$ cat src/rtl/seg_scan_pkg.sv
// rtl/seg_scan_pkg.sv - shared types and hex font for the 7-segment scan controller
package seg_scan_pkg;

  typedef enum logic [1:0] {IDLE, GAP, DRIVE} state_t;

  typedef logic [6:0] seg_t;

  // Active-high {g,f,e,d,c,b,a} codes for 0-9, A, b, C, d, E, F
  localparam seg_t HEX_FONT [16] = '{
    7'h3F, 7'h06, 7'h5B, 7'h4F, 7'h66, 7'h6D, 7'h7D, 7'h07,
    7'h7F, 7'h6F, 7'h77, 7'h7C, 7'h39, 7'h5E, 7'h79, 7'h71
  };

endpackage

$ cat src/rtl/hex_to_7seg.sv
// rtl/hex_to_7seg.sv - combinational hex nibble to 7-segment decoder
module hex_to_7seg
  import seg_scan_pkg::*;
#(
  parameter bit ACTIVE_LOW = 1'b1
) (
  input  logic [3:0] nibble,
  output logic [6:0] seg
);

  always_comb begin
    seg = ACTIVE_LOW ? ~HEX_FONT[nibble] : HEX_FONT[nibble];
  end

endmodule

$ cat src/rtl/seg_scan_ctrl.sv
// rtl/seg_scan_ctrl.sv - multiplexed 7-segment scan controller with frame-synchronous update
// Optional decimal point support when SEG_SCAN_DP_EN is defined.
module seg_scan_ctrl
  import seg_scan_pkg::*;
#(
  parameter int NUM_DIGITS     = 4,
  parameter int DIGIT_CYCLES   = 50000,
  parameter int DEAD_CYCLES    = 16,
  parameter int SEG_ACTIVE_LOW = 1,
  parameter int AN_ACTIVE_LOW  = 1
) (
  input  logic                    clk,
  input  logic                    rst,
  input  logic                    enable,
  input  logic                    load,
  input  logic [4*NUM_DIGITS-1:0] data_in,
  input  logic [NUM_DIGITS-1:0]   blank_mask,
`ifdef SEG_SCAN_DP_EN
  input  logic [NUM_DIGITS-1:0]   dp_in,
  output logic                    dp,
`endif
  output logic [6:0]              seg,
  output logic [NUM_DIGITS-1:0]   an,
  output logic                    frame_done
);

  localparam int CNT_MAX = (DIGIT_CYCLES > DEAD_CYCLES) ? DIGIT_CYCLES : DEAD_CYCLES;
  localparam int CW      = $clog2(CNT_MAX + 1);
  localparam int DW      = (NUM_DIGITS > 1) ? $clog2(NUM_DIGITS) : 1;

  localparam logic [CW-1:0] DIG_LAST   = CW'(DIGIT_CYCLES - 1);
  localparam logic [CW-1:0] DEAD_LAST  = (DEAD_CYCLES > 0) ? CW'(DEAD_CYCLES - 1) : '0;
  localparam logic [DW-1:0] LAST_DIGIT = DW'(NUM_DIGITS - 1);
  localparam state_t        GAP_ENTRY  = (DEAD_CYCLES == 0) ? DRIVE : GAP;

  localparam logic [6:0]            SEG_OFF = (SEG_ACTIVE_LOW != 0) ? 7'h7F : 7'h00;
  localparam logic [NUM_DIGITS-1:0] AN_OFF  = (AN_ACTIVE_LOW != 0) ? '1 : '0;

  if (NUM_DIGITS < 1 || NUM_DIGITS > 8) begin : g_bad_num_digits
    $error("seg_scan_ctrl: NUM_DIGITS must be in 1..8");
  end
  if (DIGIT_CYCLES < 1) begin : g_bad_digit_cycles
    $error("seg_scan_ctrl: DIGIT_CYCLES must be >= 1");
  end
  if (DEAD_CYCLES < 0) begin : g_bad_dead_cycles
    $error("seg_scan_ctrl: DEAD_CYCLES must be >= 0");
  end

  state_t          state, state_nxt;
  logic [CW-1:0]   cnt, cnt_nxt;
  logic [DW-1:0]   digit_idx, digit_nxt;
  logic            commit;

  logic [4*NUM_DIGITS-1:0] pend_data, disp_data;
  logic [NUM_DIGITS-1:0]   pend_blank, disp_blank;
  logic                    pend_valid;
  logic                    take_direct, take_pend;

  logic [3:0]              sel_nibble;
  logic [6:0]              seg_dec, seg_d;
  logic [NUM_DIGITS-1:0]   an_hot, an_d;
  logic                    lit;

  always_ff @(posedge clk) begin
    if (rst) begin
      state     <= IDLE;
      cnt       <= '0;
      digit_idx <= '0;
    end else begin
      state     <= state_nxt;
      cnt       <= cnt_nxt;
      digit_idx <= digit_nxt;
    end
  end

  always_comb begin
    state_nxt = state;
    cnt_nxt   = cnt;
    digit_nxt = digit_idx;
    if (!enable) begin
      state_nxt = IDLE;
      cnt_nxt   = '0;
      digit_nxt = '0;
    end else begin
      case (state)
        IDLE: begin
          state_nxt = GAP_ENTRY;
          cnt_nxt   = '0;
          digit_nxt = '0;
        end
        GAP: begin
          if (cnt == DEAD_LAST) begin
            state_nxt = DRIVE;
            cnt_nxt   = '0;
          end else begin
            cnt_nxt = cnt + 1'b1;
          end
        end
        DRIVE: begin
          if (cnt == DIG_LAST) begin
            state_nxt = GAP_ENTRY;
            cnt_nxt   = '0;
            digit_nxt = (digit_idx == LAST_DIGIT) ? '0 : digit_idx + 1'b1;
          end else begin
            cnt_nxt = cnt + 1'b1;
          end
        end
        default: begin
          state_nxt = IDLE;
          cnt_nxt   = '0;
          digit_nxt = '0;
        end
      endcase
    end
  end

  assign commit = enable && (state == DRIVE) && (cnt == DIG_LAST) && (digit_idx == LAST_DIGIT);

  // While idle there is no frame to tear, so data goes straight to the display buffer
  assign take_direct = (state == IDLE) && load;
  assign take_pend   = pend_valid && (((state == IDLE) && !load) || commit);

  always_ff @(posedge clk) begin
    if (rst) begin
      pend_data  <= '0;
      pend_blank <= '0;
      disp_data  <= '0;
      disp_blank <= '0;
      pend_valid <= 1'b0;
    end else begin
      if (load) begin
        pend_data  <= data_in;
        pend_blank <= blank_mask;
      end
      if (take_direct) begin
        disp_data  <= data_in;
        disp_blank <= blank_mask;
      end else if (take_pend) begin
        disp_data  <= pend_data;
        disp_blank <= pend_blank;
      end
      if (state == IDLE) begin
        pend_valid <= 1'b0;
      end else if (load) begin
        pend_valid <= 1'b1;
      end else if (commit) begin
        pend_valid <= 1'b0;
      end
    end
  end

  hex_to_7seg #(
    .ACTIVE_LOW (SEG_ACTIVE_LOW != 0)
  ) u_dec (
    .nibble (sel_nibble),
    .seg    (seg_dec)
  );

  always_comb begin
    sel_nibble = disp_data[{digit_idx, 2'b00} +: 4];
    lit        = enable && (state == DRIVE) && !disp_blank[digit_idx];
    an_hot     = lit ? (NUM_DIGITS'(1) << digit_idx) : '0;
    an_d       = (AN_ACTIVE_LOW != 0) ? ~an_hot : an_hot;
    seg_d      = lit ? seg_dec : SEG_OFF;
  end

  always_ff @(posedge clk) begin
    if (rst) begin
      seg        <= SEG_OFF;
      an         <= AN_OFF;
      frame_done <= 1'b0;
    end else begin
      seg        <= seg_d;
      an         <= an_d;
      frame_done <= commit;
    end
  end

`ifdef SEG_SCAN_DP_EN
  logic [NUM_DIGITS-1:0] pend_dp, disp_dp;
  logic                  dp_on;

  always_ff @(posedge clk) begin
    if (rst) begin
      pend_dp <= '0;
      disp_dp <= '0;
    end else begin
      if (load) pend_dp <= dp_in;
      if (take_direct) disp_dp <= dp_in;
      else if (take_pend) disp_dp <= pend_dp;
    end
  end

  assign dp_on = lit && disp_dp[digit_idx];

  always_ff @(posedge clk) begin
    if (rst) dp <= (SEG_ACTIVE_LOW != 0);
    else     dp <= (SEG_ACTIVE_LOW != 0) ? !dp_on : dp_on;
  end
`endif

endmodule

$ cat config.mk
export PLATFORM = asap7
export DESIGN_NAME = seg_scan_ctrl
export DESIGN_NICKNAME = d
export VERILOG_FILES = /design/src/rtl/seg_scan_pkg.sv /design/src/rtl/hex_to_7seg.sv /design/src/rtl/seg_scan_ctrl.sv
export SDC_FILE = /design/constraint.sdc
export NUM_CORES = 1
export LEC_CHECK = 0
export BUFFER_PORTS_ARGS = -buffer_cell BUFx2_ASAP7_75t_R
export CAP_MARGIN = 20
export CORE_ASPECT_RATIO = 0.7
export CORE_MARGIN = 1.2
export CORE_UTILIZATION = 55
export CORNER = WC
export DETAILED_ROUTE_END_ITERATION = 8
export GPL_ROUTABILITY_DRIVEN = 0
export PLACE_DENSITY = 0.78
export SLEW_MARGIN = 10
export SYNTH_ARGS = -nofsm -noshare
export SYNTH_HDL_FRONTEND = slang
export SYNTH_SLANG_ARGS = --single-unit
$ cat constraint.sdc
# times in ps, capacitances in fF
create_clock -name clk -period 470 [get_ports clk]
set_input_delay 94 -clock clk [delete_from_list [all_inputs] [get_ports clk]]
set_output_delay 94 -clock clk [all_outputs]
set_load 1 [all_outputs]
# Yosys cells after proc, flatten, opt, wreduce, memory -nomap -nowiden
# Memory sizes are Yosys's and may differ from the RTL's.
# Index checks and enable logic that the tools add are counted.
dict set report word_totals {
  memories 1
  inputBits 24
  rom_bits 112
  wordCells 69
  regBits 73
  output_inout_bits 12
}
dict set report classes {
  n_lt_le_gt_ge 2
  add_sub_neg 2
  n_bitwise 6
  n_mux 20
  n_eq_ne 7
  n_reduce_logical 18
  n_shift 2
}
# memory depth width rd rd_clocked_by_memory_dff write_ports line_no
set mem_list {}
lappend mem_list {{(name not given)} 16 7 1 0 0 hex_to_7seg.sv:12} ;# seg = ACTIVE_LOW ? ~HEX_FONT[nibble] : HEX_FONT[nibble];
# cell n
set op_table {}
lappend op_table {{$mux 16} 4}
lappend op_table {{$pmux 16 s2} 1}
lappend op_table {{$add 16x1->16 const B} 1}
lappend op_table {{$eq 16x16->1 const B} 1}
lappend op_table {{$eq 16x4->1 const B} 1}
lappend op_table {{$shiftx 16x5->4} 1}
lappend op_table {{$mux 7} 2}
lappend op_table {{$mux 4} 3}
lappend op_table {{$mux 2} 4}
lappend op_table {{$logic_and 1x1->1} 7}
lappend op_table {{$not 7->7} 1}
lappend op_table {{$pmux 2 s3} 1}
lappend op_table {{$reduce_or 2->1} 3}
lappend op_table {{$ge 5x5->1 const B} 1}
lappend op_table {{$not 4->5} 1}
lappend op_table {{$eq 2x2->1 const B} 2}
lappend op_table {{$ne 2x2->1 const B} 2}
lappend op_table {{$not 4->4} 1}
lappend op_table {{$pmux 2 s2} 1}
lappend op_table {{$reduce_and 2->1} 2}
lappend op_table {{$reduce_bool 2->1} 2}
lappend op_table {{$shl 1x2->4 const A} 1}
lappend op_table {{$lt 2x3->1 const B} 1}
lappend op_table {{$mux 1} 3}
lappend op_table {{other kinds (7)} 10}

# Longest topological paths before layout
# Gate-level depths: netlist (run 1).
dict set report logic_depth {
  word_depth 8
  depth_mapped 8
  depth_no_buf 5
}

# Hierarchy
# From an unflattened synthesis (run 1), not the netlist that was laid out.
dict set report unflattened {
  cells_unflattened 421
  hier_area_um2 53.800
}
# mod instances cells_per_inst seq_area_each_um2 area_per_inst_um2
set by_module_without_submodules {}
lappend by_module_without_submodules {seg_scan_ctrl 1 390 21.287 50.797}
lappend by_module_without_submodules {hex_to_7seg 1 31 0.000 3.003}

# Least setup slack after synthesis (run 1)
# OpenSTA, ideal clock, no wires.
dict set report synth_timing {
  path_kind {register to register}
  start {reg cnt[1]}
  end {reg disp_blank[0]}
  t_arrival_ps 408.8
  path_stages_with_launch 7
  path_buffers 1
  required_time_ps 441.8
  slack_ps 33.0
  synth_period_minus_slack_ps 437.0
  setup_ps 28.2
  path_cell_list {DFFHQNx1 > OR4x2 > OR4x2 > OA21x2 > NOR2x1 > BUFx2 > AO21x2}
}
dict set report synth_via {
  elab_chain_len 6
}
# item line_no
set synth_rtl {}
lappend synth_rtl {{start: declaration} seg_scan_ctrl.sv:50} ;# logic [CW-1:0] cnt, cnt_nxt;
lappend synth_rtl {{start signal: assignment} seg_scan_ctrl.sv:71} ;# cnt <= cnt_nxt;
lappend synth_rtl {{$eq 16x16->1} seg_scan_ctrl.sv:117} ;# assign commit = enable && (state == DRIVE) && (cnt == DIG_LAST) && (digit_idx == LAST_DIGIT);
lappend synth_rtl {{$logic_and 1x1->1 (2 in a row)} seg_scan_ctrl.sv:117}
lappend synth_rtl {{$logic_or 1x1->1} seg_scan_ctrl.sv:121} ;# assign take_pend = pend_valid && (((state == IDLE) && !load) || commit);
lappend synth_rtl {{$logic_and 1x1->1} seg_scan_ctrl.sv:121}
lappend synth_rtl {{$reduce_bool 2->1 (no source line)} n/a}
lappend synth_rtl {{end signal: assignment} seg_scan_ctrl.sv:137} ;# disp_blank <= blank_mask;
lappend synth_rtl {{end signal: assignment} seg_scan_ctrl.sv:140} ;# disp_blank <= pend_blank;
lappend synth_rtl {{end: declaration} seg_scan_ctrl.sv:55} ;# logic [NUM_DIGITS-1:0] pend_blank, disp_blank;
# No other way between the ends.
# A chain may end at the register's enable or synchronous reset.

# Worst setup path after layout (run 1)
dict set report layout_timing {
  start {reg digit_idx[1]}
  end {reg seg[1]}
}
dict set report layout_via {
  elab_chain_len 6
  elab_cells_between_ends 12
  cone_classes {shift (1); mux (4); bitwise (3); reduce/logical (3); memory (1)}
}
# item line_no
set layout_rtl {}
lappend layout_rtl {{start: declaration} seg_scan_ctrl.sv:51} ;# logic [DW-1:0] digit_idx, digit_nxt;
lappend layout_rtl {{start signal: assignment} seg_scan_ctrl.sv:72} ;# digit_idx <= digit_nxt;
lappend layout_rtl {{$shiftx 16x5->4 / $bmux 1 s2 (equally long branches)} {seg_scan_ctrl.sv:160, seg_scan_ctrl.sv:161}}
lappend layout_rtl {{$not 4->5 / $mux 1 (equally long branches)} n/a}
lappend layout_rtl {{$mem_v2 16x7 / $logic_not 1->1 (equally long branches)} n/a}
lappend layout_rtl {{$mux 7 (implied by the code) / $logic_and 1x1->1 (equally long branches)} {hex_to_7seg.sv:12, seg_scan_ctrl.sv:161}}
lappend layout_rtl {{$mux 7 (implied by the code) / $not 1->1 (equally long branches)} n/a}
lappend layout_rtl {{$not 7->7 / $reduce_or 2->1 (equally long branches)} n/a}
lappend layout_rtl {{end signal: assignment} seg_scan_ctrl.sv:173} ;# seg <= seg_d;
lappend layout_rtl {{end: declaration} seg_scan_ctrl.sv:22} ;# output logic [6:0] seg,
# Several ways; a longest one is shown, not always the timed one. The select of a mux whose other input is x is not followed.

==> impl_metrics.json, run 1 <==
{
  "outcome": "completed",
  "portBuffers": 35,
  "relSlewSlack_pct": 43.0,
  "end_kind": "flop",
  "cts_resized": 0,
  "rrSetupSlack_ps": 16,
  "syn_nets": 456,
  "period_needed_ps": 454,
  "cts_tree": "done",
  "max_freq_mhz": 2200,
  "swShare_pct": 24.6,
  "cap_violations": 0,
  "seq_power_share_pct": 51.4,
  "row_count": 30,
  "dp.cells": 499,
  "power_density_nw_per_um2": 5050,
  "synth_cell_types": 34,
  "drive_above_1_share_pct": 47.9,
  "clock-root-buffer": "BUFx4",
  "pwr-share-clk_pct": 35.0,
  "dominantRegCellSynth": "DFFHQNx1",
  "vias": 3738,
  "die_w_um": 14.5,
  "postCtsSetupRepairBufs": 0,
  "routed_wl_um": 910,
  "post-dp-hpwl_um": 662,
  "drc": 0,
  "yosys.area.top_type": "DFFHQNx1",
  "routed_via_density": 7.23,
  "crit_arrival_ps": 526,
  "coreArea_um2": 97.1,
  "synth_top_area_share_pct": 38.1,
  "holdCritStartpoint": "data_in[8]",
  "overflow": 0,
  "reg2reg_depth": 6,
  "drt_iter0_drc": 83,
  "hold_class": "input port to flop",
  "syn_area_um2": 55.9,
  "worstSetupPathType": "flop to flop",
  "power_frac_comb_pct": 13.7,
  "hold_end": "pend_data[8]$_SDFFE_PP0P_",
  "cts_sinks": 73,
  "worstPathRequired_ps": 541,
  "ir_worst_vdd_mv": 1.55,
  "clk_pin_slew_worst_paths_ps": 37,
  "p_int_mw": 0.228,
  "finClkSkew_ps": 6.99,
  "fin_cells": 517,
  "cp_max_fo": 16,
  "n_antenna_cell": 0,
  "synthToLayoutAreaGrowth_pct": 7.64,
  "ys_ff_latch": 73,
  "grt_max_degree": 42,
  "synthTopCellsByArea": "DFFHQNx1, OA211x2, NAND2x1",
  "netlist_instances": 432,
  "dr.pass1.iters": 4,
  "cts_hold_buf": 0,
  "p_leak_nw": 758,
  "start_util_pct": 57.6,
  "reg2reg_to": "seg[1]$_SDFF_PP1_",
  "p_switching_mw": 0.0748,
  "die_h_um": 10.8,
  "cpPeakStageDelay_ps": 104,
  "grt_util_all_layers_pct": 7.15,
  "rsz0062_at_grt": "no",
  "avgRoutedWirePerCell_um": 1.76,
  "fillers": 514,
  "io_pins": 36,
  "seq_area_frac_synth_pct": 38.1,
  "yosysWarningCount": 1,
  "nNetsFinal": 476,
  "die_area_um2": 157,
  "cts_buffers": 9,
  "hold_violations": 0,
  "whs_path_depth": 2,
  "setup_viol": 0,
  "htreeDepth": 3,
  "syn-mean-instance-area_um2": 0.129,
  "clockBufferDepth": 2,
  "grt_pass1_wl_um": 1500,
  "insertion_delay_ps": 92,
  "ant_nets": 0,
  "cp_cell_sequence": "BUFx2 -> AND2x2 -> AOI211x1 -> OR4x1 -> OA211x2 -> OAI21x1",
  "tns_ps": 0,
  "crit_slowest_cell": "DFFHQNx1",
  "r2r_start": "digit_idx[1]$_SDFFE_PP0P_",
  "tightest_slew_ps": 182,
  "async_reset_ff_share_pct": 0,
  "startpoint_type": "flop",
  "grt_pass1_vias": 3356,
  "slew_violations": 0,
  "fin_crit_sh_pct": 96.7
}
[through the flow]
stage	total power, mW	area (um2)	util [%]	hold slack, ps	setup slack (ps)
3_3_place_gp	0.202	58.1	59.8	99.0	25.2
4_1_cts	0.304	60.1	61.8	47.0	10.3
3_5_place_dp	0.203	58.1	59.8	99.6	18.4
2_1_floorplan	0.200	55.9	-	96.3	33.0
5_1_grt	0.313	60.2	62.0	41.6	1.88
6_report	0.304	60.2	62.0	49.1	15.6
[layout by cell type (no fill, tap or decap), types with 2 or more instances in the layout]
cell      count
AO21x1        3
AO221x1       3
BUFx4f        2
INVx2         2
AND2x2       18
OA211x2      71
XOR2x2        6
OR4x1         2
OA21x2        9
AOI211x1      5
BUFx4         9
AND4x1        4
BUFx10        3
NAND2x1      56
BUFx6f        2
INVx1        39
NOR2x1        9
AO31x2        2
OR5x1         3
AO211x2       4
OR3x1        12
AND3x1       14
DFFHQNx1     73
BUFx3         2
OAI21x1       8
BUFx2        54
OR2x2         6
AO21x2       20
OR4x2         4
[Yosys cell counts (all sizes together) (6+ instances only)]
library cell / instances
BUF: 50
OR4: 6
OA211: 71
NOR2: 9
NAND2: 56
INV: 41
AND3: 14
AO21: 23
OR2: 6
AND2: 18
OAI21: 8
OA21: 9
XOR2: 6
OR3: 12
DFFHQN: 73
[layer usage]
| layer | part of all wire [%] | wire length, um | vias up | track usage (%) |
|---|---|---|---|---|
| M7 | 0 | 0 | - | 0 |
| M6 | 0 | 0 | 0 | 0 |
| M5 | 2.6 | 24 | 0 | 2.14 |
| M4 | 7.5 | 68 | 29 | 2.95 |
| M3 | 47 | 424 | 169 | 12.8 |
| M2 | 43 | 393 | 2006 | 17.2 |
| M1 | - | - | 1534 | - |
[final cells by class]
class / count / area, um2 / area share [%]
repair buffers: 59 / 4.52 / 7.51
well taps: 60 / 1.75 / 2.91
clock buffers: 14 / 1.76 / 2.93
multi-input cells: 268 / 28.9 / 48.0
inverters: 41 / 1.82 / 3.03
clock inverters: 2 / 0.175 / 0.291
flip-flops and latches: 73 / 21.3 / 35.4
[power groups by stage]
stage | combinational [mW] | sequential [mW] | clock (mW)
after floorplan | 0.0387 | 0.161 | 0
after CTS | 0.0414 | 0.156 | 0.107
after global placement | 0.0405 | 0.162 | 0
after global routing | 0.0439 | 0.156 | 0.112
final | 0.0415 | 0.156 | 0.106
after detailed placement | 0.0413 | 0.162 | 0
[worst max-delay path by stage]
stage / startpoint / end / depth (start not counted)
after floorplan: cnt[1]$_SDFF_PP0_ / disp_blank[0]$_SDFFE_PP0P_ / 6
after global placement: cnt[2]$_SDFF_PP0_ / disp_data[15]$_SDFFE_PP0P_ / 6
after detailed placement: cnt[2]$_SDFF_PP0_ / disp_data[15]$_SDFFE_PP0P_ / 6
after CTS: cnt[2]$_SDFF_PP0_ / disp_blank[3]$_SDFFE_PP0P_ / 6
after global routing: digit_idx[1]$_SDFFE_PP0P_ / seg[1]$_SDFF_PP1_ / 6
final: digit_idx[1]$_SDFFE_PP0P_ / seg[1]$_SDFF_PP1_ / 6
[flip-flops by register name (all words and copies together), names as in the netlist, 2 cells and up]
name	count
pend_blank	4
seg	7
cnt	16
disp_blank	4
pend_data	16
state	2
digit_idx	2
disp_data	16
an	4
[logic make-up after synthesis]
kind of cell	after synthesis	share of synthesized area, %
simple gates	131	21.3
compound gates	130	28.4
buf+inv	91	10.3
flops	73	38.1
xor+xnor	6	1.72
fa+ha+maj	1	0.235
[worst max-delay path, delay by kind of cell (launching register included)]
| family | cells | cell delay [ps] |
|---|---|---|
| simple gates | 2 | 142 |
| flops | 1 | 104 |
| buf+inv | 1 | 75 |
| compound gates | 3 | 109 |
Note: power is estimated with default switching activity, not from simulation.
==> run 2, diff against run 1 <==
- CORE_UTILIZATION: 55 -> 60
- PLACE_DENSITY: 0.78 -> 0.84
==> impl_metrics.json, run 2 (synthesis results as in run 1) <==
{
  "crit_slowest_cell": "DFFHQNx1",
  "cap_violations": 0,
  "wl_m2_um": 377,
  "whs_ps": 49.4,
  "period_needed_ps": 457,
  "startpoint_type": "flop",
  "relSlewSlack_pct": 39.9,
  "largestRegisters": "cnt x16, disp_data x16, pend_data x16",
  "finClkSkew_ps": 6.42,
  "cpPeakStageDelay_ps": 108,
  "postCtsSetupRepairBufs": 0,
  "drt_iter0_drc": 95,
  "portBuffers": 35,
  "tns_ps": 0,
  "nNetsFinal": 470,
  "cts_tree": "done",
  "cts_buffers": 9,
  "ir_worst_vdd_mv": 1.80,
  "vias": 3739,
  "cp_max_fo": 20,
  "grt_pass1_wl_um": 1510,
  "use_m3_pct": 14.3,
  "final_cell_mix": "DFFHQNx1, OA211x2, NAND2x1",
  "crit_arrival_ps": 546,
  "top_usage_layer": "M2",
  "end_kind": "flop",
  "p_leak_nw": 764,
  "ant_nets": 0,
  "dp.cells": 493,
  "grt_use_m2_pct": 18.0,
  "drive_above_1_share_pct": 47.2,
  "clk_pin_slew_worst_paths_ps": 36,
  "die_w_um": 13.9,
  "layout_commonest_cell": "DFFHQNx1",
  "die_h_um": 10.5,
  "clockBufferDepth": 2,
  "hold_violations": 0,
  "gr-usage-m4_pct": 3.22,
  "clock-root-buffer": "BUFx4",
  "die_area_um2": 146,
  "worstSetupPathType": "flop to flop",
  "start_util_pct": 62.4,
  "worstPathRequired_ps": 559,
  "cp_cell_sequence": "OR4x2 -> OR4x2 -> OA21x2 -> BUFx6f -> OA211x2 -> AO21x2",
  "cp.buffers_inverters": 1,
  "grt_pass1_vias": 3444,
  "cts_sinks": 73,
  "outcome": "completed",
  "post-dp-hpwl_um": 651,
  "wl_m4_um": 74,
  "insertion_delay_ps": 92,
  "cts_resized": 0,
  "tightest_slew_ps": 192,
  "max_freq_mhz": 2190,
  "cpLargestDelayFamily": "simple AND/OR/NAND/NOR gates",
  "setup_viol": 0,
  "grt_max_degree": 42,
  "fin_crit_sh_pct": 97.2,
  "cts_hold_buf": 0,
  "routed_via_density": 7.35,
  "grt_util_all_layers_pct": 7.79,
  "n_antenna_cell": 0,
  "row_count": 29,
  "wl_m3_um": 421,
  "htreeDepth": 3,
  "p_total_mw": 0.328,
  "routed_wl_um": 905,
  "slew_violations": 0,
  "coreArea_um2": 89.6,
  "drc": 0,
  "crit_top_cell": "OR4x2",
  "io_pins": 36,
  "power_density_nw_per_um2": 5440,
  "fin_cells": 509,
  "synthToLayoutAreaGrowth_pct": 7.77,
  "hold_class": "input port to flop",
  "rsz0062_at_grt": "no",
  "overflow": 0,
  "dr.pass1.iters": 4,
  "avgRoutedWirePerCell_um": 1.78
}
==> run 2: cell type report <==
class                      count  area, um2
clock buffer                  15       2.39
clock inverter                 1     0.0729
fill                         459       29.4
inverter                      41       1.82
multi-input combinational    268       28.9
sequential                    73       21.3
tap                           58       1.69
timing repair buffer          53       4.13
==> run 2: metrics by stage <==
step	util, %	area, um2	setup WS, ps
after global routing	67.2	60.3	4.64
after global placement	64.5	57.8	26.9
final	67.2	60.3	13.0
after floorplan	-	55.9	33.0
after CTS	67.2	60.3	15.2
after detailed placement	64.5	57.8	20.6
==> run 2: final timing paths <==
check                                   end                    start  slack (ps)  cells after the start
hold / removal    pend_data[2]$_SDFFE_PP0P_               data_in[2]          49                      2
hold reg to reg     pend_valid$_SDFFE_PP0P_  pend_valid$_SDFFE_PP0P_         102                      2
setup reg to reg  disp_data[0]$_SDFFE_PP0P_        cnt[2]$_SDFF_PP0_          13                      6
setup / recovery  disp_data[0]$_SDFFE_PP0P_        cnt[2]$_SDFF_PP0_          13                      6
==> run 2: power by group <==
group | internal, mW | total [mW] | switching (mW) | leakage [nW]
clock network | 0.0794 | 0.131 | 0.0511 | 47.0
registers | 0.152 | 0.156 | 0.00430 | 203
logic | 0.0211 | 0.0414 | 0.0197 | 514
==> run 2: layer usage <==
layer	up-vias	part of all wire, %
M7	-	0
M3	156	47
M6	0	0
M1	1522	-
M2	2030	42
M5	0	3.5
M4	31	8.2
==> run 3, diff against run 2 <==
==> constraint.sdc (replaced) <==
# times in ps, capacitances in fF
create_clock -name clk -period 470 [get_ports clk]
set_input_delay 70.5 -clock clk [delete_from_list [all_inputs] [get_ports clk]]
set_output_delay 70.5 -clock clk [all_outputs]
set_load 1 [all_outputs]
==> impl_metrics.json, run 3 (synthesis results as in run 1) <==
{
  "outcome": "completed",
  "cts_sinks": 73,
  "drive_above_1_share_pct": 47.2,
  "worstSetupPathType": "flop to flop",
  "hold_violations": 0,
  "nNetsFinal": 470,
  "cts_hold_buf": 0,
  "portBuffers": 35,
  "relSlewSlack_pct": 41.3,
  "insertion_delay_ps": 93,
  "grt_util_all_layers_pct": 7.70,
  "io_pins": 36,
  "layout_commonest_cell": "DFFHQNx1",
  "coreArea_um2": 89.6,
  "hold_class": "input port to flop",
  "clock-root-buffer": "BUFx4",
  "htreeDepth": 3,
  "tightest_slew_ps": 188,
  "startpoint_type": "flop",
  "clockBufferDepth": 2,
  "die_w_um": 13.9,
  "drc": 0,
  "grt_max_degree": 42,
  "ir_worst_vdd_mv": 1.33,
  "tns_ps": 0,
  "synthToLayoutAreaGrowth_pct": 6.88,
  "worstPathRequired_ps": 559,
  "final_cell_mix": "DFFHQNx1, OA211x2, NAND2x1",
  "overflow": 0,
  "grt_pass1_wl_um": 1480,
  "end_kind": "flop",
  "cts_buffers": 9,
  "die_h_um": 10.5,
  "power_density_nw_per_um2": 5100,
  "avgRoutedWirePerCell_um": 1.76,
  "crit_arrival_ps": 543,
  "finClkSkew_ps": 6.94,
  "post-dp-hpwl_um": 647,
  "max_freq_mhz": 2200,
  "row_count": 29,
  "vias": 3753,
  "period_needed_ps": 455,
  "setup_viol": 0,
  "fin_crit_sh_pct": 96.7,
  "p_total_mw": 0.305,
  "cts_tree": "done",
  "start_util_pct": 62.4,
  "dr.pass1.iters": 4,
  "routed_via_density": 7.37,
  "n_antenna_cell": 0,
  "drt_iter0_drc": 111,
  "ant_nets": 0,
  "clk_pin_slew_worst_paths_ps": 37,
  "cts_resized": 0,
  "cp_max_fo": 20,
  "slew_violations": 0,
  "postCtsSetupRepairBufs": 0,
  "grt_pass1_vias": 3345,
  "die_area_um2": 146,
  "cap_violations": 0,
  "routed_wl_um": 894,
  "rsz0062_at_grt": "no",
  "largestRegisters": "cnt x16, disp_data x16, pend_data x16",
  "p_leak_nw": 752,
  "fin_util_pct": 66.7
}
==> run 3: layer usage <==
metal | GRT usage (%) | wire length (um) | up-vias
M2 | 17.9 | 363 | 2009
M4 | 3.49 | 88 | 31
M1 | - | - | 1522
M7 | 0 | 0 | -
M6 | 0 | 0 | 0
M3 | 13.7 | 413 | 191
M5 | 2.68 | 29 | 0
==> run 3: final timing paths <==
kind | start | to | slack, ps | depth (start not counted)
setup reg to reg | cnt[2]$_SDFF_PP0_ | disp_data[0]$_SDFFE_PP0P_ | 15 | 6
hold / removal | blank_mask[1] | pend_blank[1]$_SDFFE_PP0P_ | 26 | 2
hold reg to reg | pend_valid$_SDFFE_PP0P_ | pend_valid$_SDFFE_PP0P_ | 99 | 2
setup / recovery | cnt[2]$_SDFF_PP0_ | disp_data[0]$_SDFFE_PP0P_ | 15 | 6
==> run 3: cell type report <==
cell class,instances,area (um2)
Clock inverter,3,0.219
Timing Repair Buffer,53,4.13
Inverter,41,1.82
Fill cell,481,29.9
Sequential cell,73,21.3
Tap cell,58,1.69
Clock buffer,13,1.75
Multi-Input combinational cell,268,28.9
==> run 3: critical path, cell delays in order (launching register included) <==
cell and delay [ps]:
DFFHQNx1 108, OR4x2 88, OR4x2 79, OA21x2 47, BUFx6f 37, OA211x2 51, AO21x2 39
==> run 3: report_power, final <==
part	switching, mW	internal (mW)	total, mW
combinational	0.0196	0.0211	0.0412
sequential	0.00431	0.152	0.156
clock	0.0503	0.0572	0.108
==> run 3: metrics by stage <==
stage          worst slack (ps)  instances  cell area, um2  hold slack, ps
3_3_place_gp               26.6        493            57.8            98.4
5_1_grt                    6.06        509            59.8            18.3
3_5_place_dp               21.4        493            57.8            99.6
2_1_floorplan              33.0        432            55.9            96.3
4_1_cts                    15.1        509            59.8            23.1
6_report                   15.5        509            59.8            25.5
